## src/rtl/wb_pkg.sv

```systemverilog
`default_nettype none
// +-----------------------------------------------------------------------+
// | wb_pkg : shared types for the writeback arbiter         rev 1.0       |
// +-----------------------------------------------------------------------+
package wb_pkg;

  typedef logic [4:0]  regbits_t;
  typedef logic [31:0] word_t;

  typedef struct packed {
    logic     valid;
    regbits_t wsel;
    word_t    wdat;
  } wb_req_t;

  localparam int WB_DEPTH = 2;

  function automatic word_t reg_onehot(input regbits_t r);
    reg_onehot = word_t'(1) << r;
  endfunction

endpackage
`default_nettype wire

```

## src/rtl/wb_queue.sv

```systemverilog
`default_nettype none
// +-----------------------------------------------------------------------+
// | wb_queue : MDU result FIFO with match-invalidate and busy mask rev 1.0|
// +-----------------------------------------------------------------------+
module wb_queue
  import wb_pkg::*;
#(
  parameter int DEPTH = WB_DEPTH
) (
  input  logic     clk,
  input  logic     rst_i,
  input  logic     push_i,
  input  wb_req_t  push_req_i,
  input  logic     pop_i,
  input  logic     kill_en_i,
  input  regbits_t kill_sel_i,
  output wb_req_t  head_o,
  output logic     full_o,
  output logic     empty_o,
  output word_t    busy_o
);

  localparam int PTR_W = $clog2(DEPTH);
  localparam int CNT_W = PTR_W + 1;

  wb_req_t          ent_q [DEPTH];
  wb_req_t          ent_d [DEPTH];
  logic [PTR_W-1:0] head_q, head_d, tail_q, tail_d;
  logic [CNT_W-1:0] cnt_q, cnt_d;
  logic             w_push;

  assign full_o  = (cnt_q == CNT_W'(DEPTH));
  assign empty_o = (cnt_q == '0);
  assign head_o  = ent_q[head_q];

  // Zero selects are dropped; a push already shadowed by the same-cycle kill is dropped too.
  assign w_push = push_i && !full_o && (push_req_i.wsel != '0) &&
                  !(kill_en_i && (push_req_i.wsel == kill_sel_i));

  always_comb begin
    logic [PTR_W-1:0] last;
    ent_d  = ent_q;
    head_d = head_q;
    tail_d = tail_q;
    cnt_d  = cnt_q;
    last   = '0;
    for (int i = 0; i < DEPTH; i++) begin
      if (kill_en_i && ent_d[i].valid && (ent_d[i].wsel == kill_sel_i)) begin
        ent_d[i].valid = 1'b0;
      end
    end
    if (pop_i && !empty_o) begin
      ent_d[head_q].valid = 1'b0;
    end
    if (w_push) begin
      ent_d[tail_q] = '{valid: 1'b1, wsel: push_req_i.wsel, wdat: push_req_i.wdat};
      tail_d        = tail_q + 1'b1;
      cnt_d         = cnt_q + 1'b1;
    end
    // Trim dead slots from both ends so the head is always a live entry.
    for (int i = 0; i < DEPTH; i++) begin
      if ((cnt_d != '0) && !ent_d[head_d].valid) begin
        head_d = head_d + 1'b1;
        cnt_d  = cnt_d - 1'b1;
      end
    end
    for (int i = 0; i < DEPTH; i++) begin
      last = tail_d - 1'b1;
      if ((cnt_d != '0) && !ent_d[last].valid) begin
        tail_d = last;
        cnt_d  = cnt_d - 1'b1;
      end
    end
  end

  always_ff @(posedge clk) begin
    if (rst_i) begin
      head_q <= '0;
      tail_q <= '0;
      cnt_q  <= '0;
      for (int i = 0; i < DEPTH; i++) begin
        ent_q[i] <= '0;
      end
    end else begin
      head_q <= head_d;
      tail_q <= tail_d;
      cnt_q  <= cnt_d;
      for (int i = 0; i < DEPTH; i++) begin
        ent_q[i] <= ent_d[i];
      end
    end
  end

  always_comb begin
    busy_o = '0;
    for (int i = 0; i < DEPTH; i++) begin
      if (ent_q[i].valid) begin
        busy_o = busy_o | reg_onehot(ent_q[i].wsel);
      end
    end
    busy_o[0] = 1'b0;
  end

endmodule
`default_nettype wire

```

## src/rtl/wb_arbiter.sv

```systemverilog
`default_nettype none
// +-----------------------------------------------------------------------+
// | wb_arbiter : pipeline/MDU writeback merge into one RF port  rev 1.0   |
// +-----------------------------------------------------------------------+
module wb_arbiter
  import wb_pkg::*;
#(
  parameter int DEPTH = WB_DEPTH
) (
  input  logic        clk,
  input  logic        n_rst,
  input  logic        pipe_valid,
  input  logic [4:0]  pipe_wsel,
  input  logic [31:0] pipe_wdat,
  input  logic        mdu_valid,
  output logic        mdu_ready,
  input  logic [4:0]  mdu_wsel,
  input  logic [31:0] mdu_wdat,
  output logic        rf_WEN,
  output logic [4:0]  rf_wsel,
  output logic [31:0] rf_wdat,
  output logic [31:0] pend_busy
);

  logic     w_pipe_win;
  logic     w_pop;
  logic     w_full;
  logic     w_empty;
  wb_req_t  w_head;
  wb_req_t  w_mdu_req;
  logic     rf_wen_q, rf_wen_d;
  regbits_t rf_wsel_q, rf_wsel_d;
  word_t    rf_wdat_q, rf_wdat_d;

  // A write to r0 is a no-op, so it neither wins the port nor kills queued entries.
  assign w_pipe_win = pipe_valid && (pipe_wsel != '0);
  assign mdu_ready  = !w_full && !n_rst;
  assign w_mdu_req  = '{valid: 1'b1, wsel: mdu_wsel, wdat: mdu_wdat};

  wb_queue #(
    .DEPTH (DEPTH)
  ) u_queue (
    .clk        (clk),
    .rst_i      (n_rst),
    .push_i     (mdu_valid && mdu_ready),
    .push_req_i (w_mdu_req),
    .pop_i      (w_pop),
    .kill_en_i  (w_pipe_win),
    .kill_sel_i (pipe_wsel),
    .head_o     (w_head),
    .full_o     (w_full),
    .empty_o    (w_empty),
    .busy_o     (pend_busy)
  );

  always_comb begin
    rf_wen_d  = 1'b0;
    rf_wsel_d = rf_wsel_q;
    rf_wdat_d = rf_wdat_q;
    w_pop     = 1'b0;
    if (w_pipe_win) begin
      rf_wen_d  = 1'b1;
      rf_wsel_d = pipe_wsel;
      rf_wdat_d = pipe_wdat;
    end else if (!w_empty && w_head.valid) begin
      rf_wen_d  = 1'b1;
      rf_wsel_d = w_head.wsel;
      rf_wdat_d = w_head.wdat;
      w_pop     = 1'b1;
    end
  end

  always_ff @(posedge clk) begin
    if (n_rst) begin
      rf_wen_q  <= 1'b0;
      rf_wsel_q <= '0;
      rf_wdat_q <= '0;
    end else begin
      rf_wen_q  <= rf_wen_d;
      rf_wsel_q <= rf_wsel_d;
      rf_wdat_q <= rf_wdat_d;
    end
  end

  assign rf_WEN  = rf_wen_q;
  assign rf_wsel = rf_wsel_q;
  assign rf_wdat = rf_wdat_q;

endmodule
`default_nettype wire
```

## config.mk

```make
export PLATFORM = ihp-sg13g2
export DESIGN_NAME = wb_arbiter
export DESIGN_NICKNAME = d
export VERILOG_FILES = /design/src/rtl/wb_pkg.sv /design/src/rtl/wb_queue.sv /design/src/rtl/wb_arbiter.sv
export SDC_FILE = /design/constraint.sdc
export NUM_CORES = 1
export LEC_CHECK = 0
export BUFFER_PORTS_ARGS = -buffer_cell sg13g2_buf_2
export CORE_ASPECT_RATIO = 0.75
export CORE_MARGIN = 24
export CORE_UTILIZATION = 35
export DETAILED_ROUTE_END_ITERATION = 6
export GPL_ROUTABILITY_DRIVEN = 1
export PLACE_DENSITY = 0.64
export REMOVE_ABC_BUFFERS = 1
export SYNTH_ARGS = -nofsm -noshare
export SYNTH_HDL_FRONTEND = slang
export SYNTH_SLANG_ARGS = --single-unit
```

## constraint.sdc

```tcl
create_clock -name clk -period 4.65 [get_ports clk]
set_input_delay 0.93 -clock clk [delete_from_list [all_inputs] [get_ports clk]]
set_output_delay 0.93 -clock clk [all_outputs]
set_load 0.02 [all_outputs]
```

==> flow_summary_export.csv, run 1 <==
group,metric,value,unit
clock_tree,cts_inserted_buffers,49,
yosys,syn_avg_cell_area,14.8,um2
worst_setup_path,worstSetupStartpointType,"primary input",
sta,grt_setup_unrepaired,"false",
clock_tree,cts_setup_buffers,0,
sta,tightest_slew,0.686,ns
yosys,yosysMostFrequentCell,"nand2_1",
floorplanning,num_tap_cells,0,
clock_tree,clock-root-buffer,"buf_8",
detailed_routing,drtAntennaViolNets,0,
worst_setup_path,cpMostUsedCell,"buf_1",
pwr,p_sw_share,18.1,%
floorplanning,ioPinCount,149,
pwr,p_seq_share,46.9,%
clock_tree,cts.sink_count,118,
detailed_routing,wl_metal3,15000,um
detailed_routing,dr.first_iter.drc_count,275,
pwr,power_density,200,nW/um2
global_route,antenna_found_initial,0,
worst_setup_path,worstPathArrival,2.80,ns
clock_tree,ctsHtreeMaxLevel,5,
detailed_routing,drt-pass1-iter-count,5,
detailed_routing,wl_metal4,563,um
detailed_routing,drc_errors,0,
clock_tree,clock_latency,0.37,ns
finish,fin_nets,1197,
worst_setup_path,critPathMaxFanout,8,
flow_run,maxCapViolations,0,
floorplanning,rows,41,
yosys,ys_seq_area_share,48.6,%
yosys,synth.area.top_cells,"dfrbpq_1 (49%), nand2_1 (13%), a21oi_1 (8.6%)",
clock_tree,hold_buffers,0,
global_route,grt_start_max_net_pins,17,
pwr,peakVddDrop,9580,uV
pwr,p_int,2.54,mW
yosys,synth-warning-count,1,
global_route,grt-ovfl-total,0,
outcome,status,"finished, violations left",
pwr,power_switching,0.562,mW
sta,slew_headroom,72.6,%
global_route,grt_pass1_wl,46900,um
global_route,grt_pass1_vias,6778,
yosys,ys_top_cells_by_count,"nand2_1 (220), dfrbpq_1 (118), a21oi_1 (113)",
sta,min_period,2.57,ns
detailed_routing,drt-vias-per-instance,5.67,
worst_setup_path,cp.required,4.88,ns
sta,finalSetupTns,0,ns
sta,drv_fanout,1,
yosys,synth_area,11900,um2
pwr,leakage,1160,nW
worst_setup_path,slowest_stage,"buf_1",
sta,finalSetupViolations,0,
hold_path,hold_class,"register to register",
yosys,synth_ff_type,"dfrbpq_1",
floorplanning,fp.dieH,208,um
finish,drive_gt1_share,18.1,%
detailed_routing,num_vias,6394,
detailed_routing,avgRoutedWirePerCell,27.4,um
floorplanning,die-area,54200,um2
finish,diodes,0,
yosys,syn_inst,805,
floorplanning,die_w,261,um
floorplanning,core,33000,um2
detailed_routing,wl_metal2,15200,um
sta,hold_viol,0,
yosys,yosysTopAreaCellShare,48.6,%
pwr,clockPowerShare,46.3,%
place,portBuffers,147,
place,gp_congestion,0.537,
outcome,failed_checks,"max-fanout violations",
sta,finClkSkew,0.00392,ns
pwr,comb_power_share,6.8,%
worst_setup_path,path_cells,"buf_2 > nor3_2 > a221oi_1 > a21oi_2 > nand2_2 > nor2_1 > buf_1 > buf_1 > buf_1 > buf_1 > nand2_1 > a21oi_1",
clock_tree,cts_tree,"built",
finish,fillCellCount,2030,
detailed_routing,postRouteWirelength,30800,um
clock_tree,cts_resized,0,
yosys,synth_area_leader_cell,"dfrbpq_1",
sta,max_freq,0.389,GHz
worst_setup_path,cp_top_family,"buffers and inverters",
clock_tree,clk_pin_slew,0.02,ns
floorplanning,initial_core_util,36.1,%
sta,finalMaxSlewViolations,0,
global_route,grt.total_usage,7.54,%
worst_setup_path,worstSetupEndpointType,"register",
yosys,yosys.cell_types.count,35,
place,dp_hpwl,24400,um
finish,area_growth,30.5,%
worst_setup_path,crit_buf_inv,5,
yosys,synth.ff_latch_count,118,
worst_setup_path,cp_slowest_stage_delay,0.24,ns
clock_tree,max-clock-path-buffers,3,
worst_setup_path,crit_type,"primary input to register",
sta,fin_crit_sh,55.3,%
finish,final_util,47.1,%
## registers in the layout (all words and copies together) (netlist names)
name            cells
u_queue.ent_q      76
u_queue.tail_q      1
rf_wdat            32
u_queue.head_q      1
u_queue.cnt_q       2
rf_wsel             5
rf_WEN              1
## layout by cell type, fill, tap and decap left out, types with 4 or more instances in the layout
| cell | synthesis | final |
|---|---|---|
| a21o_1 | 4 | 4 |
| buf_2 | 10 | 147 |
| nand3b_1 | 4 | 4 |
| mux2_1 | 4 | 4 |
| xor2_1 | 14 | 14 |
| buf_8 | 4 | 33 |
| nand3_1 | 38 | 38 |
| a21oi_1 | 113 | 113 |
| buf_16 | 0 | 16 |
| and2_1 | 6 | 6 |
| nor2b_1 | 7 | 7 |
| nor4_1 | 5 | 5 |
| nor2_1 | 59 | 59 |
| dfrbpq_1 | 118 | 118 |
| tiehi | 1 | 118 |
| a22oi_1 | 12 | 12 |
| nor3_1 | 7 | 7 |
| nand2_1 | 220 | 220 |
| inv_1 | 17 | 27 |
| nand2b_1 | 13 | 13 |
| buf_1 | 58 | 75 |
| o21ai_1 | 24 | 24 |
| a221oi_1 | 44 | 44 |
## cells by family (layout without fill, tap and decap cells)
logic type	after synthesis	in the layout	synth area share [%]
AOI/OAI and AO/OA	200	200	17.7
other	2	119	0.122
muxes	4	4	0.610
xor gates and xnor gates	17	17	2.08
DFF	118	118	48.6
and+or+nand+nor	370	370	24.4
buffers and inverters	94	299	6.42
## per-stage QoR
step	cell area [um2]	hold slack, ns	worst slack [ns]	instances	power (mW)
global route	15500	0.309	1.93	1127	3.20
global placement	14000	0.287	1.84	1068	1.67
CTS	15500	0.297	2.11	1127	3.11
finish	15500	0.294	2.08	1127	3.10
floorplan	12100	0.271	1.32	846	1.57
detailed placement	14000	0.290	1.73	1068	1.67
## worst min-delay path: cells and delay by family, from the launching register on
kind               cells  cell delay, ns
AOI/OAI and AO/OA      1            0.05
DFF                    1            0.17
and+or+nand+nor        1            0.03
## final cells by class
class                      instances  area (um2)  share of cell area [%]
timing repair buffer             222        1880                    12.1
tie                              119         864                    5.57
inverter                          18        99.8                   0.643
clock buffer                      49        1500                    9.70
clock inverter                    10        54.4                   0.351
sequential                       118        5780                    37.3
multi-input combinational        591        5330                    34.4
## path summary, 6_finish.rpt
kind,from,to,slack [ns],depth (start not counted)
hold reg to reg,u_queue.ent_q[10],u_queue.ent_q[10],0.29,2
setup reg to reg,u_queue.ent_q[75],rf_wdat[1],2.63,8
setup / recovery,pipe_wsel[2],u_queue.ent_q[54],2.08,12
hold / removal,u_queue.ent_q[10],u_queue.ent_q[10],0.29,2
## power groups by stage
stage	combinational, mW	sequential, mW	clock, mW
floorplan	0.0999	1.47	0
global placement	0.207	1.46	0
detailed placement	0.208	1.46	0
CTS	0.210	1.45	1.45
global route	0.235	1.46	1.51
finish	0.210	1.45	1.44
## per-layer routing
layer / GRT usage (%) / share of wire [%] / vias to the layer above
Metal1: - / - / 3348
Metal3: 13.4 / 49 / 91
Metal2: 17.1 / 49 / 2955
Metal5: 0 / 0 / -
Metal4: 0 / 1.8 / 0
Note: power is estimated with default switching activity, not from simulation.
==> inputs of run 2 (changes only) <==
PLACE_DENSITY = 0.66   (was 0.64)
clock period = 2.1 ns   (was 4.65 ns; I/O delays follow)
==> run 2 against run 1 <==
The flow still finishes with violations (max-fanout violations); setup slack worse by 1.8 ns; global-route usage about the same; wire length increased by 1.3%; final cell count rose by 1.2%; hold slack worse by 0.058 ns; clock skew increased by 0.0050 ns; clock power is 120% higher; sequential share of layout area down 0.34 points; critical endpoint is now pend_busy[6]; largest cell class unchanged; largest power group unchanged.
==> flow_summary_export.csv, run 2 (same netlist as run 1, synthesis figures left out) <==
group,metric,value,unit
floorplanning,core,33000,um2
finish,drive_gt1_share,18.6,%
global_route,grt_pass1_vias,6684,
detailed_routing,avgRoutedWirePerCell,27.4,um
finish,final_util,47.5,%
clock_tree,cts_tree,"built",
global_route,grt-ovfl-total,0,
finish,fin_nets,1211,
place,portBuffers,147,
sta,min_period,1.83,ns
clock_tree,max-clock-path-buffers,3,
pwr,peakVddDrop,10800,uV
detailed_routing,postRouteWirelength,31200,um
place,dp_hpwl,25000,um
floorplanning,num_tap_cells,0,
detailed_routing,drtAntennaViolNets,0,
global_route,grt_pass1_wl,47000,um
clock_tree,cts.sink_count,118,
finish,fillCellCount,2019,
sta,slew_headroom,85.8,%
sta,finalSetupTns,0,ns
flow_run,maxCapViolations,0,
clock_tree,clock_latency,0.37,ns
clock_tree,cts_resized,0,
clock_tree,ctsHtreeMaxLevel,5,
worst_setup_path,path_cells,"buf_1 > nor2b_1 > and2_1 > inv_1 > o21ai_1 > buf_2",
pwr,power_density,439,nW/um2
worst_setup_path,worstPathArrival,1.41,ns
clock_tree,clock-root-buffer,"buf_8",
place,dp_slack,0.130,ns
clock_tree,cts_inserted_buffers,49,
pwr,leakage,1160,nW
finish,regArea,5780,um2
floorplanning,rows,41,
detailed_routing,drt-vias-per-instance,5.62,
finish,diodes,0,
global_route,antenna_found_initial,0,
floorplanning,fp.dieH,208,um
worst_setup_path,crit_type,"register to primary output",
clock_tree,hold_buffers,0,
detailed_routing,drt-pass1-iter-count,4,
outcome,status,"finished, violations left",
sta,setup_slack,0.270,ns
sta,grt_setup_unrepaired,"false",
outcome,failed_checks,"max-fanout violations",
detailed_routing,dr.first_iter.drc_count,318,
sta,max_freq,0.547,GHz
sta,finalMaxSlewViolations,0,
finish,largest_reg_flops,76,
hold_path,hold_class,"primary input to register",
floorplanning,ioPinCount,149,
worst_setup_path,cp.required,1.68,ns
clock_tree,clk_pin_slew,0.02,ns
finish,multiInputGateArea,5330,um2
sta,finClkSkew,0.00896,ns
floorplanning,initial_core_util,36.1,%
finish,largest-register,"u_queue.ent_q",
sta,fin_crit_sh,87.1,%
place,gp_congestion,0.532,
detailed_routing,num_vias,6417,
sta,hold_viol,0,
floorplanning,die-area,54200,um2
clock_tree,cts_setup_buffers,0,
worst_setup_path,cp_slowest_stage_delay,0.26,ns
global_route,grt_start_max_net_pins,17,
sta,finalSetupViolations,0,
worst_setup_path,worstSetupStartpointType,"register",
worst_setup_path,slowest_stage,"dfrbpq_1",
worst_setup_path,critPathMaxFanout,6,
sta,tightest_slew,0.356,ns
finish,layout_common_cells,"nand2_1 (220), buf_2 (152), dfrbpq_1 (118), tiehi (118), a21oi_1 (113)",
worst_setup_path,worstSetupEndpointType,"primary output",
sta,drv_fanout,1,
floorplanning,die_w,261,um
finish,final_common_cell,"nand2_1",
finish,area_growth,31.6,%
global_route,grt.total_usage,7.59,%
detailed_routing,drc_errors,0,
[run 2: per-layer routing]
layer,vias up,global-route usage (%),wire length (um)
Metal1,3376,-,-
Metal2,2917,17.4,15500
Metal4,0,0.0489,583
Metal3,124,13.3,15200
Metal5,-,0,0
[run 2: area by class of cell]
type	count	area share (%)
clock buffer	49	9.61
clock inverter	10	0.348
inverter	18	0.638
multi-input combinational	591	34.1
sequential	118	36.9
tie	119	5.52
timing repair buffer	236	12.9
[run 2: critical path, delay by kind of cell, from the launching register on]
family / cells / cell delay [ns]
flops: 1 / 0.26
compound gates: 1 / 0.09
buf+inv: 3 / 0.39
simple gates: 2 / 0.31
[run 2: worst paths after layout]
path / startpoint / end / slack [ns] / cells after the start
worst max-delay path: u_queue.ent_q[72] / pend_busy[6] / 0.27 / 6
worst min-delay path: mdu_wdat[24] / u_queue.ent_q[24] / 0.24 / 3
worst max register to register: u_queue.cnt_q[0] / rf_wdat[18] / 0.35 / 9
worst min register to register: u_queue.ent_q[25] / u_queue.ent_q[25] / 0.29 / 2
[run 2: report_power, final]
part	internal [mW]	switching, mW
clock	2.27	0.910
combinational	0.177	0.298
sequential	3.18	0.0440
total	5.62	1.25
[run 2: through the flow]
stage / instances / hold WS (ns) / instance area [um2] / power (mW)
4_1_cts: 1141 / 0.208 / 15700 / 6.91
6_report: 1141 / 0.236 / 15700 / 6.87
3_5_place_dp: 1082 / 0.290 / 14100 / 3.72
5_1_grt: 1141 / 0.197 / 15700 / 7.10
3_3_place_gp: 1081 / 0.285 / 14100 / 3.71
2_1_floorplan: 846 / 0.271 / 12100 / 3.48
==> inputs of run 3 (changes only) <==
CORE_UTILIZATION = 50   (was 35)
PLACE_DENSITY = 0.87   (was 0.66)
==> run 3 against run 2 <==
The run still ends with max-fanout violations unresolved; die area decreased by 24%; final area is 0.25% lower; flip-flop and latch count unchanged; global-route usage increased by 2.1 points; sequential share of layout area is 0.094 points higher; critical path depth decreased by 2; combinational power is essentially flat; largest cell class unchanged.
==> flow_summary_export.csv, run 3 (same netlist as run 1, synthesis figures left out) <==
group,metric,value,unit
global_route,grt_pass1_vias,6790,
detailed_routing,drt-pass1-iter-count,4,
finish,area_growth,31.3,%
detailed_routing,postRouteWirelength,30100,um
flow_run,maxCapViolations,0,
clock_tree,cts_tree,"built",
clock_tree,cts.sink_count,118,
worst_setup_path,cp_top_family,"buffers and inverters",
clock_tree,hold_buffers,0,
sta,hold_viol,0,
clock_tree,cts_inserted_buffers,49,
detailed_routing,wl_metal3,13500,um
worst_setup_path,rr_worst_depth,8,
sta,min_period,1.83,ns
detailed_routing,wl_metal4,1040,um
hold_path,min-delay-start,"mdu_wdat[29]",
finish,diodes,0,
global_route,grt.total_usage,9.66,%
floorplanning,die-area,41000,um2
detailed_routing,drc_errors,0,
floorplanning,num_tap_cells,0,
pwr,totalPowerFinal,6.85,mW
hold_path,hold_class,"primary input to register",
sta,max_freq,0.545,GHz
sta,drv_fanout,1,
global_route,antenna_found_initial,0,
worst_setup_path,worstSetupStartpointType,"register",
worst_setup_path,crit_buf_inv,2,
hold_path,hold_depth,3,
detailed_routing,wl_metal2,15600,um
floorplanning,core,22800,um2
sta,finalSetupViolations,0,
finish,final_common_cell,"nand2_1",
clock_tree,cts_resized,0,
place,dp_hpwl,23600,um
hold_path,hold_end,"u_queue.ent_q[29]",
floorplanning,fp.dieH,182,um
worst_setup_path,path_depth,4,
pwr,leakage,548,nW
worst_setup_path,slowest_stage,"nand3_1",
detailed_routing,num_vias,6530,
detailed_routing,dr.first_iter.drc_count,449,
sta,finalMaxSlewViolations,0,
finish,final_util,68.4,%
global_route,grt-ovfl-total,0,
sta,slew_headroom,81.8,%
detailed_routing,avgRoutedWirePerCell,26.5,um
clock_tree,clock_latency,0.36,ns
place,place_area,14100,um2
outcome,status,"finished, violations left",
finish,largest_reg_flops,76,
sta,setup_slack,0.266,ns
finish,layout_common_cells,"nand2_1 (220), buf_2 (154), dfrbpq_1 (118), tiehi (118), a21oi_1 (113)",
worst_setup_path,cp_slowest_stage_delay,0.32,ns
place,dp_slack,0.149,ns
clock_tree,cts_setup_buffers,0,
worst_setup_path,worstPathArrival,1.41,ns
worst_setup_path,ff2ff_setup_slack,0.45,ns
finish,stdcell_area,15600,um2
floorplanning,initial_core_util,52.1,%
sta,tightest_slew,0.457,ns
worst_setup_path,worstSetupEndpointType,"primary output",
pwr,peakVddDrop,6860,uV
worst_setup_path,reg2reg_to,"rf_wdat[7]",
place,portBuffers,147,
worst_setup_path,rr_startpoint,"u_queue.ent_q[75]",
detailed_routing,maxUsedRoutingLayer,"Metal5",
global_route,grt_pass1_wl,46300,um
floorplanning,rows,34,
finish,fin_nets,1207,
clock_tree,clk_pin_slew,0.02,ns
sta,finClkSkew,0.00455,ns
detailed_routing,drt-vias-per-instance,5.74,
detailed_routing,drtAntennaViolNets,0,
finish,largest-register,"u_queue.ent_q",
clock_tree,clock-root-buffer,"buf_8",
worst_setup_path,crit_type,"register to primary output",
worst_setup_path,path_cells,"buf_1 > nand3_1 > o21ai_1 > buf_2",
worst_setup_path,cp.required,1.68,ns
floorplanning,ioPinCount,149,
outcome,failed_checks,"max-fanout violations",
place,gp_congestion,0.544,
sta,fin_crit_sh,87.3,%
global_route,grt_start_max_net_pins,17,
worst_setup_path,critPathMaxFanout,8,
pwr,power_density,439,nW/um2
finish,drive_gt1_share,18.6,%
sta,whs,0.238,ns
clock_tree,max-clock-path-buffers,3,
clock_tree,ctsHtreeMaxLevel,5,
floorplanning,die_w,226,um
sta,grt_setup_unrepaired,"false",
==> run 3: metal layers <==
metal	global-route usage (%)	vias to the layer above
Metal1	-	3371
Metal2	23.4	2944
Metal3	15.9	211
Metal4	0.149	4
Metal5	0	-
==> run 3: cell type report <==
type | instances | area, um2
clock buffers | 49 | 1500
flip-flops and latches | 118 | 5780
fillers | 1109 | 7210
repair buffers | 232 | 1980
inverters | 18 | 99.8
clock inverters | 10 | 54.4
multi-input cells | 591 | 5330
tie cells | 119 | 864
==> run 3: worst max path at each step <==
stage	startpoint	slack (ns)	endpoint
finish	u_queue.ent_q[74]	0.27	pend_busy[28]
global placement	pipe_wsel[0]	0.18	u_queue.cnt_q[0]
CTS	u_queue.ent_q[74]	0.25	pend_busy[28]
detailed placement	pipe_wsel[2]	0.15	u_queue.tail_q
floorplan	pipe_wsel[2]	-0.72	rf_wsel[3]
global route	u_queue.ent_q[35]	0.19	pend_busy[24]
==> run 3: worst min-delay path, stage by stage <==
cell     delay, ns
buf_2         0.06
nand2_1       0.03
a21oi_1       0.05
==> run 3: report_power, final <==
part,total (mW),internal (mW),switching (mW)
sequential,3.22,3.18,0.0427
combinational,0.474,0.176,0.298
clock,3.16,2.27,0.891
total,6.85,5.62,1.23
==> run 3: stage by stage <==
step / instances / setup TNS, ns
2_1_floorplan: 846 / -26.27
3_3_place_gp: 1078 / 0
3_5_place_dp: 1078 / 0
4_1_cts: 1137 / 0
5_1_grt: 1137 / 0
6_report: 1137 / 0
